File: config.mk
export PLATFORM = ihp-sg13g2
export DESIGN_NAME = alu_issue_unit
export DESIGN_NICKNAME = d
export VERILOG_FILES = /design/src/rtl/alu_issue_pkg.sv /design/src/rtl/alu_issue_unit_decoder.sv /design/src/rtl/alu_issue_unit.sv
export SDC_FILE = /design/constraint.sdc
export NUM_CORES = 1
export LEC_CHECK = 0
export ABC_AREA = 1
export BUFFER_PORTS_ARGS = -buffer_cell sg13g2_buf_2
export CAP_MARGIN = 20
export CORE_MARGIN = 24
export CORE_UTILIZATION = 46
export DETAILED_ROUTE_END_ITERATION = 10
export GPL_TIMING_DRIVEN = 0
export PLACE_DENSITY = 0.81
export SLEW_MARGIN = 5
export SYNTH_ARGS = -nofsm -noshare
export SYNTH_HDL_FRONTEND = slang
export SYNTH_HIERARCHICAL = 1
export SYNTH_SLANG_ARGS = --single-unit
File: constraint.sdc
create_clock -name clk -period 1.2 [get_ports clk]
set_input_delay 0.06 -clock clk [delete_from_list [all_inputs] [get_ports clk]]
set_output_delay 0.06 -clock clk [all_outputs]
set_load 0.02 [all_outputs]
File: src/rtl/alu_issue_pkg.sv
// alu_issue_pkg
//   Shared definitions for the ALU decode/issue stage: opcode values,
//   one-hot alusignals bit positions, instruction field positions and the
//   NOP opcode range. Imported by alu_decoder and alu_issue_unit.
package alu_issue_pkg;

   localparam int OPC_W   = 4;
   localparam int NALU_OP = 12;

   // Opcodes
   localparam logic [3:0] OP_ADD = 4'd0;
   localparam logic [3:0] OP_LD  = 4'd1;
   localparam logic [3:0] OP_ST  = 4'd2;
   localparam logic [3:0] OP_SUB = 4'd3;
   localparam logic [3:0] OP_MUL = 4'd4;
   localparam logic [3:0] OP_CMP = 4'd5;
   localparam logic [3:0] OP_MOV = 4'd6;
   localparam logic [3:0] OP_OR  = 4'd7;
   localparam logic [3:0] OP_AND = 4'd8;
   localparam logic [3:0] OP_NOT = 4'd9;
   localparam logic [3:0] OP_LSL = 4'd10;
   localparam logic [3:0] OP_LSR = 4'd11;

   // Opcodes from OP_NOP_MIN upward are NOPs
   localparam logic [3:0] OP_NOP_MIN = 4'd12;

   // alusignals bit indices
   localparam int ALU_ADD = 0;
   localparam int ALU_LD  = 1;
   localparam int ALU_ST  = 2;
   localparam int ALU_SUB = 3;
   localparam int ALU_MUL = 4;
   localparam int ALU_CMP = 5;
   localparam int ALU_MOV = 6;
   localparam int ALU_OR  = 7;
   localparam int ALU_AND = 8;
   localparam int ALU_NOT = 9;
   localparam int ALU_LSL = 10;
   localparam int ALU_LSR = 11;

   // Instruction field positions
   localparam int F_OPC_LSB = 12;
   localparam int F_RD_LSB  = 9;
   localparam int F_RS1_LSB = 6;
   localparam int F_ISIMM   = 5;
   localparam int F_IMM_LSB = 0;
   localparam int F_IMM_W   = 5;
   localparam int F_RS2_LSB = 0;

   function automatic logic is_nop(input logic [3:0] opc);
      return (opc >= OP_NOP_MIN);
   endfunction

endpackage

File: src/rtl/alu_issue_unit_decoder.sv
// alu_decoder
//   Combinational opcode decoder for the issue stage.
//   opcode_i      : instruction opcode [15:12]
//   alusignals_o  : one-hot ALU operation (all zero for NOPs)
//   writes_rd_o   : instruction writes its rd on retire
//   is_mem_o      : ld or st (retires as a memory request)
//   is_st_o       : st
//   uses_rs2_o    : rs2 field is a source when the immediate bit is clear
module alu_decoder
   import alu_issue_pkg::*;
(
   input  logic [3:0]  opcode_i,
   output logic [11:0] alusignals_o,
   output logic        writes_rd_o,
   output logic        is_mem_o,
   output logic        is_st_o,
   output logic        uses_rs2_o
);

   always_comb begin
      alusignals_o = '0;
      writes_rd_o  = 1'b0;
      is_mem_o     = 1'b0;
      is_st_o      = 1'b0;
      uses_rs2_o   = ~is_nop(opcode_i);
      case (opcode_i)
         OP_ADD: begin alusignals_o[ALU_ADD] = 1'b1; writes_rd_o = 1'b1; end
         OP_LD:  begin alusignals_o[ALU_LD]  = 1'b1; is_mem_o = 1'b1; end
         OP_ST:  begin alusignals_o[ALU_ST]  = 1'b1; is_mem_o = 1'b1; is_st_o = 1'b1; end
         OP_SUB: begin alusignals_o[ALU_SUB] = 1'b1; writes_rd_o = 1'b1; end
         OP_MUL: begin alusignals_o[ALU_MUL] = 1'b1; writes_rd_o = 1'b1; end
         OP_CMP: begin alusignals_o[ALU_CMP] = 1'b1; end
         OP_MOV: begin alusignals_o[ALU_MOV] = 1'b1; writes_rd_o = 1'b1; end
         OP_OR:  begin alusignals_o[ALU_OR]  = 1'b1; writes_rd_o = 1'b1; end
         OP_AND: begin alusignals_o[ALU_AND] = 1'b1; writes_rd_o = 1'b1; end
         OP_NOT: begin alusignals_o[ALU_NOT] = 1'b1; writes_rd_o = 1'b1; end
         OP_LSL: begin alusignals_o[ALU_LSL] = 1'b1; writes_rd_o = 1'b1; end
         OP_LSR: begin alusignals_o[ALU_LSR] = 1'b1; writes_rd_o = 1'b1; end
         default: ;
      endcase
   end

endmodule

File: src/rtl/alu_issue_unit.sv
// alu_issue_unit
//   Decode/issue stage in front of the clocked alu. Three stages:
//   D (accept + register-file read), X (registered ALU inputs),
//   W (aluresult valid, retire as write-back or memory request).
//   Optional feature macro: ALU_ISSUE_FWD_EN enables a W->X bypass so a
//   consumer only stalls while its producer is in X.
// Ports:
//   clk, rst_n                 clock, asynchronous active-low reset
//   instr/instr_valid/ready    instruction handshake from fetch queue
//   rs1_addr/rs2_addr          register-file read addresses (from instr)
//   rs1_data/rs2_data          register-file read data
//   alusignals/op1/op2/immx/isimmediate   registered ALU inputs (X)
//   aluresult                  registered ALU result (W)
//   wb_en/wb_addr/wb_data      register write-back
//   mem_req/mem_we/mem_addr    ld/st request
module alu_issue_unit
   import alu_issue_pkg::*;
#(
   parameter  int NREGS = 8,
   localparam int AW    = $clog2(NREGS)
) (
   input  logic          clk,
   input  logic          rst_n,
   input  logic [15:0]   instr,
   input  logic          instr_valid,
   output logic          instr_ready,
   output logic [AW-1:0] rs1_addr,
   output logic [AW-1:0] rs2_addr,
   input  logic [15:0]   rs1_data,
   input  logic [15:0]   rs2_data,
   output logic [11:0]   alusignals,
   output logic [15:0]   op1,
   output logic [15:0]   op2,
   output logic [4:0]    immx,
   output logic          isimmediate,
   input  logic [15:0]   aluresult,
   output logic          wb_en,
   output logic [AW-1:0] wb_addr,
   output logic [15:0]   wb_data,
   output logic          mem_req,
   output logic          mem_we,
   output logic [15:0]   mem_addr
);

   logic [3:0]    d_opc;
   logic [AW-1:0] d_rd;
   logic          d_isimm;
   logic [4:0]    d_imm;
   logic [11:0]   dec_alusig;
   logic          dec_wr, dec_mem, dec_st, dec_rs2;
   logic          d_reads_rs2, haz_x, haz_w, stall, accept;
   logic [15:0]   src1, src2;

   logic          ready_q;
   logic          x_vld_q, x_vld_d, x_wr_q, x_wr_d, x_mem_q, x_mem_d, x_st_q, x_st_d;
   logic [AW-1:0] x_rd_q, x_rd_d;
   logic [11:0]   alusig_q, alusig_d;
   logic [15:0]   op1_q, op1_d, op2_q, op2_d;
   logic [4:0]    immx_q, immx_d;
   logic          isimm_q, isimm_d;
   logic          w_vld_q, w_wr_q, w_mem_q, w_st_q;
   logic [AW-1:0] w_rd_q;

   // ---- D stage: field extract, decode, hazard check ----
   assign d_opc    = instr[F_OPC_LSB +: OPC_W];
   assign d_rd     = instr[F_RD_LSB +: AW];
   assign d_isimm  = instr[F_ISIMM];
   assign d_imm    = instr[F_IMM_LSB +: F_IMM_W];
   assign rs1_addr = instr[F_RS1_LSB +: AW];
   assign rs2_addr = instr[F_RS2_LSB +: AW];

   alu_decoder u_dec (
      .opcode_i     (d_opc),
      .alusignals_o (dec_alusig),
      .writes_rd_o  (dec_wr),
      .is_mem_o     (dec_mem),
      .is_st_o      (dec_st),
      .uses_rs2_o   (dec_rs2)
   );

   assign d_reads_rs2 = ~d_isimm & dec_rs2;

   // x_wr_q/w_wr_q are only set for valid writing instructions
   assign haz_x = x_vld_q & x_wr_q &
                  ((x_rd_q == rs1_addr) | (d_reads_rs2 & (x_rd_q == rs2_addr)));
   assign haz_w = w_vld_q & w_wr_q &
                  ((w_rd_q == rs1_addr) | (d_reads_rs2 & (w_rd_q == rs2_addr)));

`ifdef ALU_ISSUE_FWD_EN
   // Producer in W: its result is on aluresult this cycle, bypass it
   assign stall = instr_valid & haz_x;
   assign src1  = (w_vld_q & w_wr_q & (w_rd_q == rs1_addr)) ? aluresult : rs1_data;
   assign src2  = (w_vld_q & w_wr_q & (w_rd_q == rs2_addr)) ? aluresult : rs2_data;
`else
   // Register file is read-old on a same-cycle write, so W must also block
   assign stall = instr_valid & (haz_x | haz_w);
   assign src1  = rs1_data;
   assign src2  = rs2_data;
   logic unused_fwd;
   assign unused_fwd = haz_w & 1'b0;
`endif

   assign instr_ready = ready_q & ~stall;
   assign accept      = instr_valid & instr_ready;

   always_comb begin
      x_vld_d  = 1'b0;
      x_wr_d   = 1'b0;
      x_mem_d  = 1'b0;
      x_st_d   = 1'b0;
      x_rd_d   = '0;
      alusig_d = '0;
      op1_d    = '0;
      op2_d    = '0;
      immx_d   = '0;
      isimm_d  = 1'b0;
      if (accept) begin
         x_vld_d  = 1'b1;
         x_wr_d   = dec_wr;
         x_mem_d  = dec_mem;
         x_st_d   = dec_st;
         x_rd_d   = d_rd;
         alusig_d = dec_alusig;
         op1_d    = src1;
         op2_d    = src2;
         immx_d   = d_imm;
         isimm_d  = d_isimm;
      end
   end

   // ---- X and W stage registers ----
   always_ff @(posedge clk or negedge rst_n) begin
      if (!rst_n) begin
         ready_q  <= 1'b0;
         x_vld_q  <= 1'b0;
         x_wr_q   <= 1'b0;
         x_mem_q  <= 1'b0;
         x_st_q   <= 1'b0;
         x_rd_q   <= '0;
         alusig_q <= '0;
         op1_q    <= '0;
         op2_q    <= '0;
         immx_q   <= '0;
         isimm_q  <= 1'b0;
         w_vld_q  <= 1'b0;
         w_wr_q   <= 1'b0;
         w_mem_q  <= 1'b0;
         w_st_q   <= 1'b0;
         w_rd_q   <= '0;
      end else begin
         ready_q  <= 1'b1;
         x_vld_q  <= x_vld_d;
         x_wr_q   <= x_wr_d;
         x_mem_q  <= x_mem_d;
         x_st_q   <= x_st_d;
         x_rd_q   <= x_rd_d;
         alusig_q <= alusig_d;
         op1_q    <= op1_d;
         op2_q    <= op2_d;
         immx_q   <= immx_d;
         isimm_q  <= isimm_d;
         w_vld_q  <= x_vld_q;
         w_wr_q   <= x_wr_q;
         w_mem_q  <= x_mem_q;
         w_st_q   <= x_st_q;
         w_rd_q   <= x_rd_q;
      end
   end

   assign alusignals  = alusig_q;
   assign op1         = op1_q;
   assign op2         = op2_q;
   assign immx        = immx_q;
   assign isimmediate = isimm_q;

   // ---- W stage: retire ----
   // Result buses are zero outside a retire so reset drives them to 0
   assign wb_en    = w_vld_q & w_wr_q;
   assign wb_addr  = w_rd_q;
   assign wb_data  = wb_en ? aluresult : 16'h0;
   assign mem_req  = w_vld_q & w_mem_q;
   assign mem_we   = mem_req & w_st_q;
   assign mem_addr = mem_req ? aluresult : 16'h0;

endmodule
# ---- After elaboration in Yosys (flattened, before gate mapping)
# Index checks and enable logic that the tools add are counted.
dict set report totals {
  reg_bits 65
  input_bits 67
  output_inout_bits 95
  word_cells 79
}
dict set report op_classes {
  order_cmp 1
  eq_ne 15
  muxes 26
  n_bitwise 18
  reduce_logical 3
}
# operator n
set op_table {}
lappend op_table {{$mux W16} 4}
lappend op_table {{$mux W1} 19}
lappend op_table {{$eq A4 B3 Y1 const B} 4}
lappend op_table {{$eq A4 B4 Y1 const B} 4}
lappend op_table {{$and A1 B1 Y1} 12}
lappend op_table {{$eq A3 B3 Y1} 4}
lappend op_table {{$mux W12} 1}
lappend op_table {{$reduce_or A9 Y1} 1}
lappend op_table {{$eq A4 B2 Y1 const B} 2}
lappend op_table {{$mux W5} 1}
lappend op_table {{$eq A4 B1 Y1 const B} 1}
lappend op_table {{$ge A4 B4 Y1 const B} 1}
lappend op_table {{$logic_not A4 Y1} 1}
lappend op_table {{$mux W3} 1}
lappend op_table {{$not A1 Y1} 3}
lappend op_table {{$or A1 B1 Y1} 3}
lappend op_table {{$reduce_or A2 Y1} 1}

# ---- Logic depth before layout (Yosys ltp)
# Gate-level depths: netlist (run 1).
dict set report depth {
  word_depth 12
  mapped_depth 11
  mapped_depth_nobuf 8
}

# ---- Hierarchy
# The synthesis (run 1) kept the hierarchy.
# module n_inst cells_per_inst area_per_inst_um2 seq_area_each_um2
set modules_own_cells {}
lappend modules_own_cells {alu_issue_unit 1 221 4773.7 3184.3}
lappend modules_own_cells {alu_decoder 1 30 248.6 0.0}

# ---- Worst setup path before layout (run 1)
# OpenSTA, ideal clock, no wires.
dict set report synth_timing {
  path_type {flip-flop to flip-flop}
  startpoint {reg w_rd_q[1], in the netlist wb_addr[1]}
  endpoint {reg alusig_q[0], in the netlist alusignals[0]}
  setup_time_ps 118
  t_arrival_ps 924
  t_required_ps 1082
  slack_ps 158
  stages_incl_launch_ff 11
  n_path_buf 3
  period_less_slack_ps 1042
  cell_sequence {dfrbpq_1 xor2_1 nor2_1 nand2_1 nand2_2 nand2_2 nand4_1 buf_4 buf_16 buf_16 nor2b_2}
}
dict set report synth_between {
  elab_chain_cells 10
  elab_cells_between_ends 11
  cone_classes {eq/ne (2); mux (1); bitwise (8)}
}
# element line
set synth_rtl {}
lappend synth_rtl {{start, declared} alu_issue_unit.sv:62} ;# logic [AW-1:0] w_rd_q;
lappend synth_rtl {{start signal, assigned} alu_issue_unit.sv:166} ;# w_rd_q <= x_rd_q;
lappend synth_rtl {{$eq A3 B3 Y1} alu_issue_unit.sv:87} ;# ((w_rd_q == rs1_addr) | (d_reads_rs2 & (w_rd_q == rs2_addr)));
lappend synth_rtl {{$and A1 B1 Y1} alu_issue_unit.sv:87}
lappend synth_rtl {{$or A1 B1 Y1 (*)} alu_issue_unit.sv:87}
lappend synth_rtl {{$and A1 B1 Y1 (*)} alu_issue_unit.sv:86} ;# assign haz_w = w_vld_q & w_wr_q &
lappend synth_rtl {{$or A1 B1 Y1 (*)} alu_issue_unit.sv:96} ;# assign stall = instr_valid & (haz_x | haz_w);
lappend synth_rtl {{$and A1 B1 Y1 (*)} alu_issue_unit.sv:96}
lappend synth_rtl {{$not A1 Y1 (*)} alu_issue_unit.sv:103} ;# assign instr_ready = ready_q & ~stall;
lappend synth_rtl {{$and A1 B1 Y1 (*)} alu_issue_unit.sv:103}
lappend synth_rtl {{$and A1 B1 Y1 (*)} alu_issue_unit.sv:104} ;# assign accept = instr_valid & instr_ready;
lappend synth_rtl {{$mux W12 (*)} alu_issue_unit.sv:117} ;# if (accept) begin
lappend synth_rtl {{net alusig_d[0]} alu_issue_unit.sv:57} ;# logic [11:0] alusig_q, alusig_d;
lappend synth_rtl {{end signal, assigned} alu_issue_unit.sv:157} ;# alusig_q <= alusig_d;
lappend synth_rtl {{end, declared} alu_issue_unit.sv:57}
# Mark *: on every way through the listed nets, which the timed path passes. The rest lies on a longest branch.

# ---- Worst setup path in the final report (run 1)
dict set report layout_timing {
  startpoint {in instr[5]}
  endpoint {out instr_ready}
}
dict set report layout_between {
  elab_chain_cells 9
  elab_cells_between_ends 12
  cone_classes {bitwise (12)}
}
# element line
set layout_rtl {}
lappend layout_rtl {{start, declared} alu_issue_unit.sv:24} ;# input logic [15:0] instr,
lappend layout_rtl {{$not A1 Y1 (*)} alu_issue_unit.sv:81} ;# assign d_reads_rs2 = ~d_isimm & dec_rs2;
lappend layout_rtl {{$and A1 B1 Y1 (*)} alu_issue_unit.sv:81}
lappend layout_rtl {{$and A1 B1 Y1 (on tied branches)} {alu_issue_unit.sv:85, alu_issue_unit.sv:87}}
lappend layout_rtl {{$or A1 B1 Y1 (on tied branches)} {alu_issue_unit.sv:85, alu_issue_unit.sv:87}}
lappend layout_rtl {{$and A1 B1 Y1 (on tied branches)} {alu_issue_unit.sv:84, alu_issue_unit.sv:86}}
lappend layout_rtl {{$or A1 B1 Y1 (*)} alu_issue_unit.sv:96}
lappend layout_rtl {{$and A1 B1 Y1 (*)} alu_issue_unit.sv:96}
lappend layout_rtl {{$not A1 Y1 (*)} alu_issue_unit.sv:103}
lappend layout_rtl {{$and A1 B1 Y1 (*)} alu_issue_unit.sv:103}
lappend layout_rtl {{end, declared} alu_issue_unit.sv:26} ;# output logic instr_ready,
# Every way passes the cells marked *; elsewhere a longest branch is shown, timed or not.

==> results of run 1 <==
area by class of cell:
| cell class | count | area, um^2 |
|---|---|---|
| tie | 1 | 7.26 |
| buffer | 16 | 310 |
| inverter | 27 | 165 |
| clock inverter | 15 | 81.6 |
| timing repair buffer | 237 | 2720 |
| multi-input combinational | 142 | 1410 |
| clock buffer | 17 | 392 |
| sequential | 65 | 3200 |
| fill | 363 | 1960 |
sequential cells by signal (all words and copies together), names as in the netlist, 3 cells and up:
name        flops
op2            16
wb_addr         3
immx            5
op1            16
alusignals     12
x_rd_q          3
layer usage:
layer   GRT usage  vias up  part of all wire
Metal5          0        -          0.000069
Metal4   0.000385        2             0.025
Metal3      0.125       57              0.43
Metal2      0.218     1111              0.55
Metal1          -     1324                 -
cells by family (layout without fill, tap and decap cells):
group,after synthesis,in the layout,share of synthesized area
AND/OR/NAND/NOR,128,128,0.237
flip-flops,65,65,0.634
buffers and inverters,43,312,0.0896
XOR/XNOR,12,12,0.0347
AO/OA/AOI/OAI,2,2,0.00361
other,1,1,0.00145
synth_stat cells:
cell,instances
sg13g2_dfrbpq_1,65
sg13g2_nor2_1,41
sg13g2_nor2b_1,29
sg13g2_nor2b_2,29
sg13g2_inv_1,26
sg13g2_nand2_1,10
sg13g2_buf_1,9
sg13g2_nor3_1,6
sg13g2_xnor2_1,6
sg13g2_xor2_1,6
sg13g2_nand2_2,5
sg13g2_buf_16,4
sg13g2_buf_4,3
sg13g2_nand3_1,3
sg13g2_a21oi_1,2
sg13g2_nand2b_1,2
sg13g2_nor2_2,2
sg13g2_inv_8,1
sg13g2_nand4_1,1
sg13g2_tiehi,1
how the worst min path moves through the flow:
| stage | start | end | slack, ns | depth (start not counted) |
|---|---|---|---|---|
| after floorplan | rs1_data[15] | op1[15] | 0.15 | 1 |
| after global routing | instr[14] | alusignals[6] | 0.004 | 4 |
| after detailed placement | x_mem_q | w_mem_q | 0.19 | 0 |
| after CTS | instr[14] | alusignals[6] | 0.002 | 4 |
| after global placement | x_mem_q | w_mem_q | 0.19 | 0 |
| final | instr[14] | alusignals[6] | 0.01 | 4 |
power by group through the flow:
stage               Sequential, mW  Clock, mW  Combinational [mW]
global route                  3.03       1.82               0.621
global placement              3.05          0               0.394
floorplan                     3.09          0               0.174
detailed placement            3.05          0               0.418
finish                        3.03       1.67               0.582
CTS                           3.03       1.69               0.527
critical path: stages:
cell and delay [ns]:
sg13g2_dlygate4sd3_1 0.37, sg13g2_buf_2 0.08, sg13g2_nand2b_1 0.10, sg13g2_nor2_1 0.08, sg13g2_nand2_1 0.06, sg13g2_nand2_1 0.04, sg13g2_nand2b_1 0.08, sg13g2_buf_1 0.08
sg13g2_nand2_1 0.03, sg13g2_a21oi_1 0.05, sg13g2_buf_2 0.11
metrics by stage:
stage	std cells	setup slack, ns	instance area [um^2]	power (mW)
6_report	520	0.00122	8280	5.28
5_1_grt	520	-0.106	8280	5.47
4_1_cts	510	-0.00868	7950	5.25
3_5_place_dp	431	-0.480	6620	3.47
3_3_place_gp	412	0.110	6480	3.45
2_1_floorplan	251	0.158	5020	3.26
placed cells by master, fill, tap and decap left out:
cell,netlist,routed
sg13g2_buf_2,0,165
sg13g2_dfrbpq_1,65,59
sg13g2_dlygate4sd3_1,0,45
sg13g2_nor2_1,41,41
sg13g2_inv_1,26,40
sg13g2_nor2b_2,29,35
sg13g2_buf_1,9,25
sg13g2_nor2b_1,29,23
sg13g2_buf_8,0,21
sg13g2_buf_16,4,10
sg13g2_nand2_1,10,9
sg13g2_nand2_2,5,6
sg13g2_xor2_1,6,6
sg13g2_xnor2_1,6,6
sg13g2_nor3_1,6,6
sg13g2_dfrbpq_2,0,6
sg13g2_buf_4,3,4
sg13g2_nand3_1,3,3
sg13g2_nand2b_1,2,2
sg13g2_a21oi_1,2,2
sg13g2_nor2_2,2,2
sg13g2_nand4_1,1,1
sg13g2_inv_4,0,1
sg13g2_tiehi,1,1
sg13g2_inv_8,1,1
timing repair:
action                                 CTS  global route
setup buffers                            2            10
setup endpoints to repair               43            57
resized for setup                       24            31
endpoints found under the hold margin   46             0
pin swaps                                3             4
hold buffers                            45             0
==> metrics, run 1 <==
Metal2 Routed Length 7960 um; largest net degree at the start of global routing 17; worst min-delay path class in -> reg; ranking of synthesized cells by area sg13g2_dfrbpq_1, sg13g2_nor2b_2, sg13g2_nor2_1, sg13g2_nor2b_1, sg13g2_buf_16; number of antenna violations at the first check in global routing 0; Die Area 23300 um^2; outcome complete, but fails checks; Tapcell Cnt 0; library cells used by synthesis 20; flops & latches, synth 65; area added between synthesis and finish 64.8%; Worst Path Arrival 1.14 ns; deepest level of the CTS H-tree 4; actual transition at the worst max-transition pin 0.243 ns; period utilisation layout 0.999; post-layout utilization of the core 0.808; mean instance size in the synthesized netlist 20.0 um^2; post-synthesis sequential area ratio 0.634; overall die width 152 um; number of nets in the finished design 574; share of layout cells above drive strength 1 0.483; Via density 4.80; overall die height 152 um; warning count from the yosys run 4; Crit path required time 1.14 ns; worst r2r src x_rd_q[1]; share of power burned in registers 0.574; r2r worst-path depth 12; final clock skew 0.00370 ns; routed wl Metal4 369 um; Hold Violations, Final 0; post-detailed-route count of antenna-violating nets 0; clock tree root driver cell sg13g2_buf_4; source-to-sink clock delay at the later pin of the worst-skew pair 0.33 ns; CTS buffer count 17; half-perimeter wire length after detailed placement 10700 um; start point of the critical path instr[5]; buffers added on ports 161; final number of setup-violating endpoints 0; Final min period 1.20 ns; number of vias in the routed layout 2494; endpoint of the worst-slack reg-to-reg timing path op1[13]; worst voltage drop across the vdd grid 17600 uV; total gr overflow 0; via count of the first global-routing pass 2557; Worst Hold Margin 0.0145 ns; Placement Rows 26; type of the worst setup path in -> out; total routing resource utilization after global routing 0.0833; first-pass GRT wire length 20700 um; Metal3 layer wire length in the routed design 6170 um; Cell Area, Synth 5020 um^2; Logic pwr share 0.110; power per unit of standard cell area 637 nW/um^2; internal power 4.40 mW; starting DRC count in detailed routing 165; Post-Route WL 14500 um; total inserted antenna cells 0; number of slew-limit violations in the final report 0; initial core utilization 0.491; Clock Sinks 65; Floorplan Core Area 10200 um^2; CTS tree built; fraction of power consumed by the clock network 0.316; number of search-and-repair iterations in the first detailed-routing pass 4; unrepaired setup endpoints after global routing yes; maximum net fanout on the critical path 2; kind of capture point of the worst setup path output pin; Maximum Capacitance Violations 0; leakage component of the power 216 nW; max-fanout violation count 1; sw power 0.879 mW; critical path capture point instr_ready; Clock transition at path regs 0.03 ns; top-level port count 162; share of the synthesized area in the top cell type 0.634; gp weighted congestion 0.647; Switching Share 0.167; maximum frequency from static timing analysis 834 MHz; deepest clock path buffer count 2; Cells after Synth 251; post-route setup TNS 0 ns; slack of the worst reg-to-reg path 0.02 ns; average wire length per cell after detail routing 27.9 um; Yosys top cell by area sg13g2_dfrbpq_1; startpoint type of the worst setup path primary input; Rel. slew slack 0.903; post-synthesis net count 318; violations in the final reports fanout limit; DRC viols 0
Power figures use the tool's default switching activity.
==> run 2, diff against run 1 <==
Settings changed: CORE_UTILIZATION 46 to 47, CTS_BUF_LIST from default to sg13g2_buf_4, PLACE_DENSITY 0.81 to 0.83, REMOVE_ABC_BUFFERS from default to 1.
==> run 2 against run 1 <==
The run ends with fanout limit, setup timing unresolved. Final area is 1.7% lower. Clock power is 34% lower. Worst setup slack worse by 0.050 ns. Hold slack better by 0.019 ns. Register-to-register slack worse by 0.07 ns. Global-route usage hardly changed. Sequential cell count stayed put. Clock-buffer cell count stayed put. Critical path depth stayed put. Wire length is 0.71% higher. Critical endpoint is now x_rd_q[2]. Largest power group unchanged.
==> metrics, run 2 (same netlist as run 1, synthesis figures left out) <==
share of layout cells above drive strength 1 0.503; outcome complete, but fails checks; deepest level of the CTS H-tree 4; clock tree root driver cell sg13g2_buf_4; initial core utilization 0.495; layer carrying the most global-route usage Metal2; Logic pwr share 0.126; most common cell after layout, fill and taps aside sg13g2_buf_2; Clock Sinks 65; final cell area excluding filler cells 8130 um^2; deepest clock path buffer count 2; Filler cells 374; number of nets in the finished design 565; GR Layer Usage Metal4 0.00174; leading cell types in the layout, fill and taps excluded sg13g2_buf_2, sg13g2_dfrbpq_1; gp weighted congestion 0.612; post-detailed-route count of antenna-violating nets 0; starting DRC count in detailed routing 188; fraction of power consumed by the clock network 0.233; largest net degree at the start of global routing 17; worst voltage drop across the vdd grid 8510 uV; CTS buffer count 17; Clock transition at path regs 0.04 ns; actual transition at the worst max-transition pin 0.244 ns; via count of the first global-routing pass 2556; max-fanout violation count 1; Metal3 track utilization from global routing 0.119; number of antenna violations at the first check in global routing 0; leakage component of the power 211 nW; period utilisation layout 1.04; Die Area 22900 um^2; worst min-delay path class in -> reg; Metal2 demand-to-capacity share in global routing 0.227; Crit path required time 1.36 ns; maximum frequency from static timing analysis 801 MHz; buffers added on ports 161; half-perimeter wire length after detailed placement 10400 um; share of power burned in registers 0.641; setup slack of the critical path after layout -0.0483 ns; total routing resource utilization after global routing 0.0837; first-pass GRT wire length 20700 um; most common cell type on the critical path sg13g2_buf_16; Final min period 1.25 ns; final number of setup-violating endpoints 23; DRC viols 0; Post-Route WL 14600 um; final clock skew 0.00609 ns; violations in the final reports fanout limit, setup timing; Tapcell Cnt 0; Final Power 4.71 mW; total gr overflow 0; power per unit of standard cell area 580 nW/um^2; CP peak stage delay 0.23 ns; crit path cell chain xor2_1 -> nor2_1 -> nand2_1 -> nand2_2 -> nand2_2 -> nand4_1 -> buf_4 -> buf_16 -> buf_16 -> buf_16 -> nor2b_1; CTS tree built; source-to-sink clock delay at the later pin of the worst-skew pair 0.28 ns; overall die width 151 um; number of slew-limit violations in the final report 0; non-filler instance count after layout 511; maximum net fanout on the critical path 8; startpoint type of the worst setup path flop; slowest cell on the critical path sg13g2_dfrbpq_1; top-level port count 162; area added between synthesis and finish 62.0%; Maximum Capacitance Violations 0; total inserted antenna cells 0; internal power 3.91 mW; sw power 0.803 mW; placed cell area 6370 um^2; average wire length per cell after detail routing 28.6 um; type of the worst setup path reg -> reg; Placement Rows 26; Switching Share 0.170; Hold Violations, Final 0; Worst Path Arrival 1.41 ns; Floorplan Core Area 10100 um^2; pre-CTS setup slack -0.548 ns; unrepaired setup endpoints after global routing yes; Post-Place Cells 420; number of vias in the routed layout 2548; overall die height 151 um; Rel. slew slack 0.903; kind of capture point of the worst setup path flop; Via density 4.99; number of search-and-repair iterations in the first detailed-routing pass 4
## run 2: critical path: cells and delay by family (launching register included)
family        cells  cell delay [ns]
buf+inv           4             0.39
xor+xnor          1             0.12
simple gates      6             0.39
flops             1             0.23
## run 2: area by class of cell
cell class	count	area (um^2)	share of cell area
Sequential cell	65	3190	0.393
Clock inverter	15	81.6	0.0100
Timing Repair Buffer	244	3010	0.370
Clock buffer	17	247	0.0303
Multi-Input combinational cell	142	1440	0.177
Inverter	27	160	0.0196
Tie cell	1	7.26	0.000892
## run 2: path summary, 6_finish.rpt
path / start / end / slack, ns / cells after the start
max in group asynchronous: rst_n / alusignals[0] / 0.52 / 4
min in group asynchronous: rst_n / x_wr_q / 0.15 / 2
min reg2reg: x_mem_q / w_mem_q / 0.20 / 0
min: instr[12] / alusignals[4] / 0.03 / 3
max reg2reg: wb_addr[0] / x_rd_q[2] / -0.05 / 11
max: wb_addr[0] / x_rd_q[2] / -0.05 / 11
## run 2: power groups by stage
stage,logic [mW],registers [mW],clock network (mW)
3_3_place_gp,0.372,3.05,0
6_report,0.596,3.02,1.10
4_1_cts,0.486,3.02,1.11
3_5_place_dp,0.377,3.05,0
5_1_grt,0.634,3.02,1.23
2_1_floorplan,0.144,3.09,0
## run 2: repair_timing
action	CTS	global route
endpoints found under the hold margin	41	0
cloned	0	0
setup buffers	4	15
setup endpoints to repair	58	58
pin swaps	1	6
hold buffers	41	0
gates resized for setup	27	56
## run 2: routing by layer
| metal | share of wire | up-vias | wire, um |
|---|---|---|---|
| Metal3 | 0.40 | 55 | 5810 |
| Metal1 | - | 1308 | - |
| Metal4 | 0.023 | 0 | 338 |
| Metal2 | 0.58 | 1185 | 8450 |
| Metal5 | 0 | - | 0 |
## run 2: through the flow
| stage | hold slack (ns) | utilization | TNS [ns] |
|---|---|---|---|
| CTS | 0.0191 | 0.743 | -0.00122 |
| global route | 0.0149 | 0.802 | -4.50 |
| detailed placement | 0.187 | 0.628 | -14.63 |
| floorplan | 0.120 | - | -93.12 |
| finish | 0.0336 | 0.802 | -0.752 |
| global placement | 0.186 | 0.611 | -133.79 |
==> run 3, diff against run 2 <==
==> constraint.sdc (replaced) <==
create_clock -name clk -period 1.2 [get_ports clk]
set_input_delay 0.3 -clock clk [delete_from_list [all_inputs] [get_ports clk]]
set_output_delay 0.3 -clock clk [all_outputs]
set_load 0.02 [all_outputs]
==> run 3 against run 2 <==
The run still ends with fanout limit, setup timing unresolved. Cell count fell by 7.6%. Sequential share of layout area rose by 1.0 points. Total power fell by 1.4%. First-iteration DRC count fell by 24%. Wire length rose by 1.4%. Clock power barely moved. Clock-buffer cell count did not move. Combinational power fell by 12%. Via count fell by 2.9%. Sequential cell count did not move. Largest power group unchanged.
==> metrics, run 3 (same netlist as run 1, synthesis figures left out) <==
Floorplan Core Area 10100 um^2; deepest level of the CTS H-tree 4; largest net degree at the start of global routing 17; number of nets in the finished design 526; top-level port count 162; number of slew-limit violations in the final report 0; first-pass GRT wire length 18600 um; total routing resource utilization after global routing 0.0758; via count of the first global-routing pass 2326; Post-Place Cells 420; Metal2 Routed Length 8520 um; deepest clock path buffer count 2; total gr overflow 0; post-layout utilization of the core 0.782; Tapcell Cnt 0; unrepaired setup endpoints after global routing yes; buffers added on ports 161; post-route setup TNS -3.70 ns; Highest Signal Layer Metal4; Post-Route WL 14800 um; Die Area 22900 um^2; Via density 5.24; worst hold start rs2_data[11]; maximum net fanout on the critical path 3; worst r2r src wb_addr[0]; number of search-and-repair iterations in the first detailed-routing pass 4; average wire length per cell after detail routing 31.4 um; startpoint type of the worst setup path flop; Rel. slew slack 0.905; gp weighted congestion 0.612; most common cell after layout, fill and taps aside sg13g2_buf_2; starting DRC count in detailed routing 142; final cell area excluding filler cells 7940 um^2; start point of the critical path wb_addr[0]; Clock Sinks 65; routed wl Metal4 479 um; overall die height 151 um; Maximum Capacitance Violations 0; DRC viols 0; type of the worst setup path reg -> out; leakage component of the power 223 nW; pre-CTS setup slack -0.693 ns; actual transition at the worst max-transition pin 0.237 ns; outcome complete, but fails checks; maximum frequency from static timing analysis 693 MHz; Crit path required time 0.90 ns; Final min period 1.44 ns; placed cell area 6370 um^2; overall die width 151 um; worst voltage drop across the vdd grid 7230 uV; Hold Violations, Final 0; Worst Hold Margin 0.163 ns; final number of setup-violating endpoints 65; half-perimeter wire length after detailed placement 10400 um; area added between synthesis and finish 58.0%; CTS tree built; kind of capture point of the worst setup path output pin; total inserted antenna cells 0; violations in the final reports fanout limit, setup timing; Filler cells 392; share of layout cells above drive strength 1 0.614; max-fanout violation count 1; clock tree root driver cell sg13g2_buf_4; Final Power 4.65 mW; Worst Path Arrival 1.14 ns; Clock transition at path regs 0.04 ns; setup slack of the critical path after layout -0.243 ns; non-filler instance count after layout 472; source-to-sink clock delay at the later pin of the worst-skew pair 0.29 ns; leading cell types in the layout, fill and taps excluded sg13g2_buf_2, sg13g2_dfrbpq_1, sg13g2_inv_1, sg13g2_nor2b_2, sg13g2_nor2_2; period utilisation layout 1.20; power per unit of standard cell area 586 nW/um^2; worst min-delay path class in -> reg; final clock skew 0.0104 ns; Placement Rows 26; number of vias in the routed layout 2475; Metal3 layer wire length in the routed design 5820 um; initial core utilization 0.495; number of antenna violations at the first check in global routing 0; post-detailed-route count of antenna-violating nets 0; CTS buffer count 17
run 3: where the power goes:
group          internal (mW)  switching [mW]
sequential              3.01          0.0171
combinational          0.289           0.237
clock                  0.552           0.549
total                   3.85           0.804
run 3: worst paths after layout:
check / endpoint / slack, ns / cells after the start
hold / removal: op2[11] / 0.16 / 2
hold reg to reg: w_mem_q / 0.20 / 0
max in group asynchronous: alusignals[0] / 0.28 / 4
setup reg to reg: op1[15] / -0.13 / 11
min in group asynchronous: w_wr_q / 0.39 / 2
setup / recovery: instr_ready / -0.24 / 8
run 3: critical path, cell delays in order, from the launching register on:
cell	delay, ns
sg13g2_dfrbpq_1	0.21
sg13g2_xor2_1	0.12
sg13g2_nor2_1	0.11
sg13g2_nand2_1	0.10
sg13g2_nand2_2	0.05
sg13g2_nand2_2	0.05
sg13g2_nand2_1	0.05
sg13g2_a21oi_1	0.06
sg13g2_buf_2	0.11
run 3: per-layer routing:
metal	vias up	track usage
Metal1	1234	-
Metal2	1176	0.198
Metal3	65	0.114
Metal4	0	0
Metal5	-	0
run 3: layout make-up:
class | instances | area [um^2] | area share
Sequential cell | 65 | 3200 | 0.403
Multi-Input combinational cell | 142 | 1540 | 0.194
Timing Repair Buffer | 205 | 2700 | 0.341
Tie cell | 1 | 7.26 | 0.000914
Clock inverter | 15 | 81.6 | 0.0103
Inverter | 27 | 161 | 0.0203
Clock buffer | 17 | 247 | 0.0311
run 3: repair_timing:
item | 4_1_cts | 5_1_grt
setup endpoints to repair | 86 | 86
pin swaps | 2 | 8
gates resized for setup | 37 | 101
setup buffers | 6 | 19
hold buffers | 0 | 0
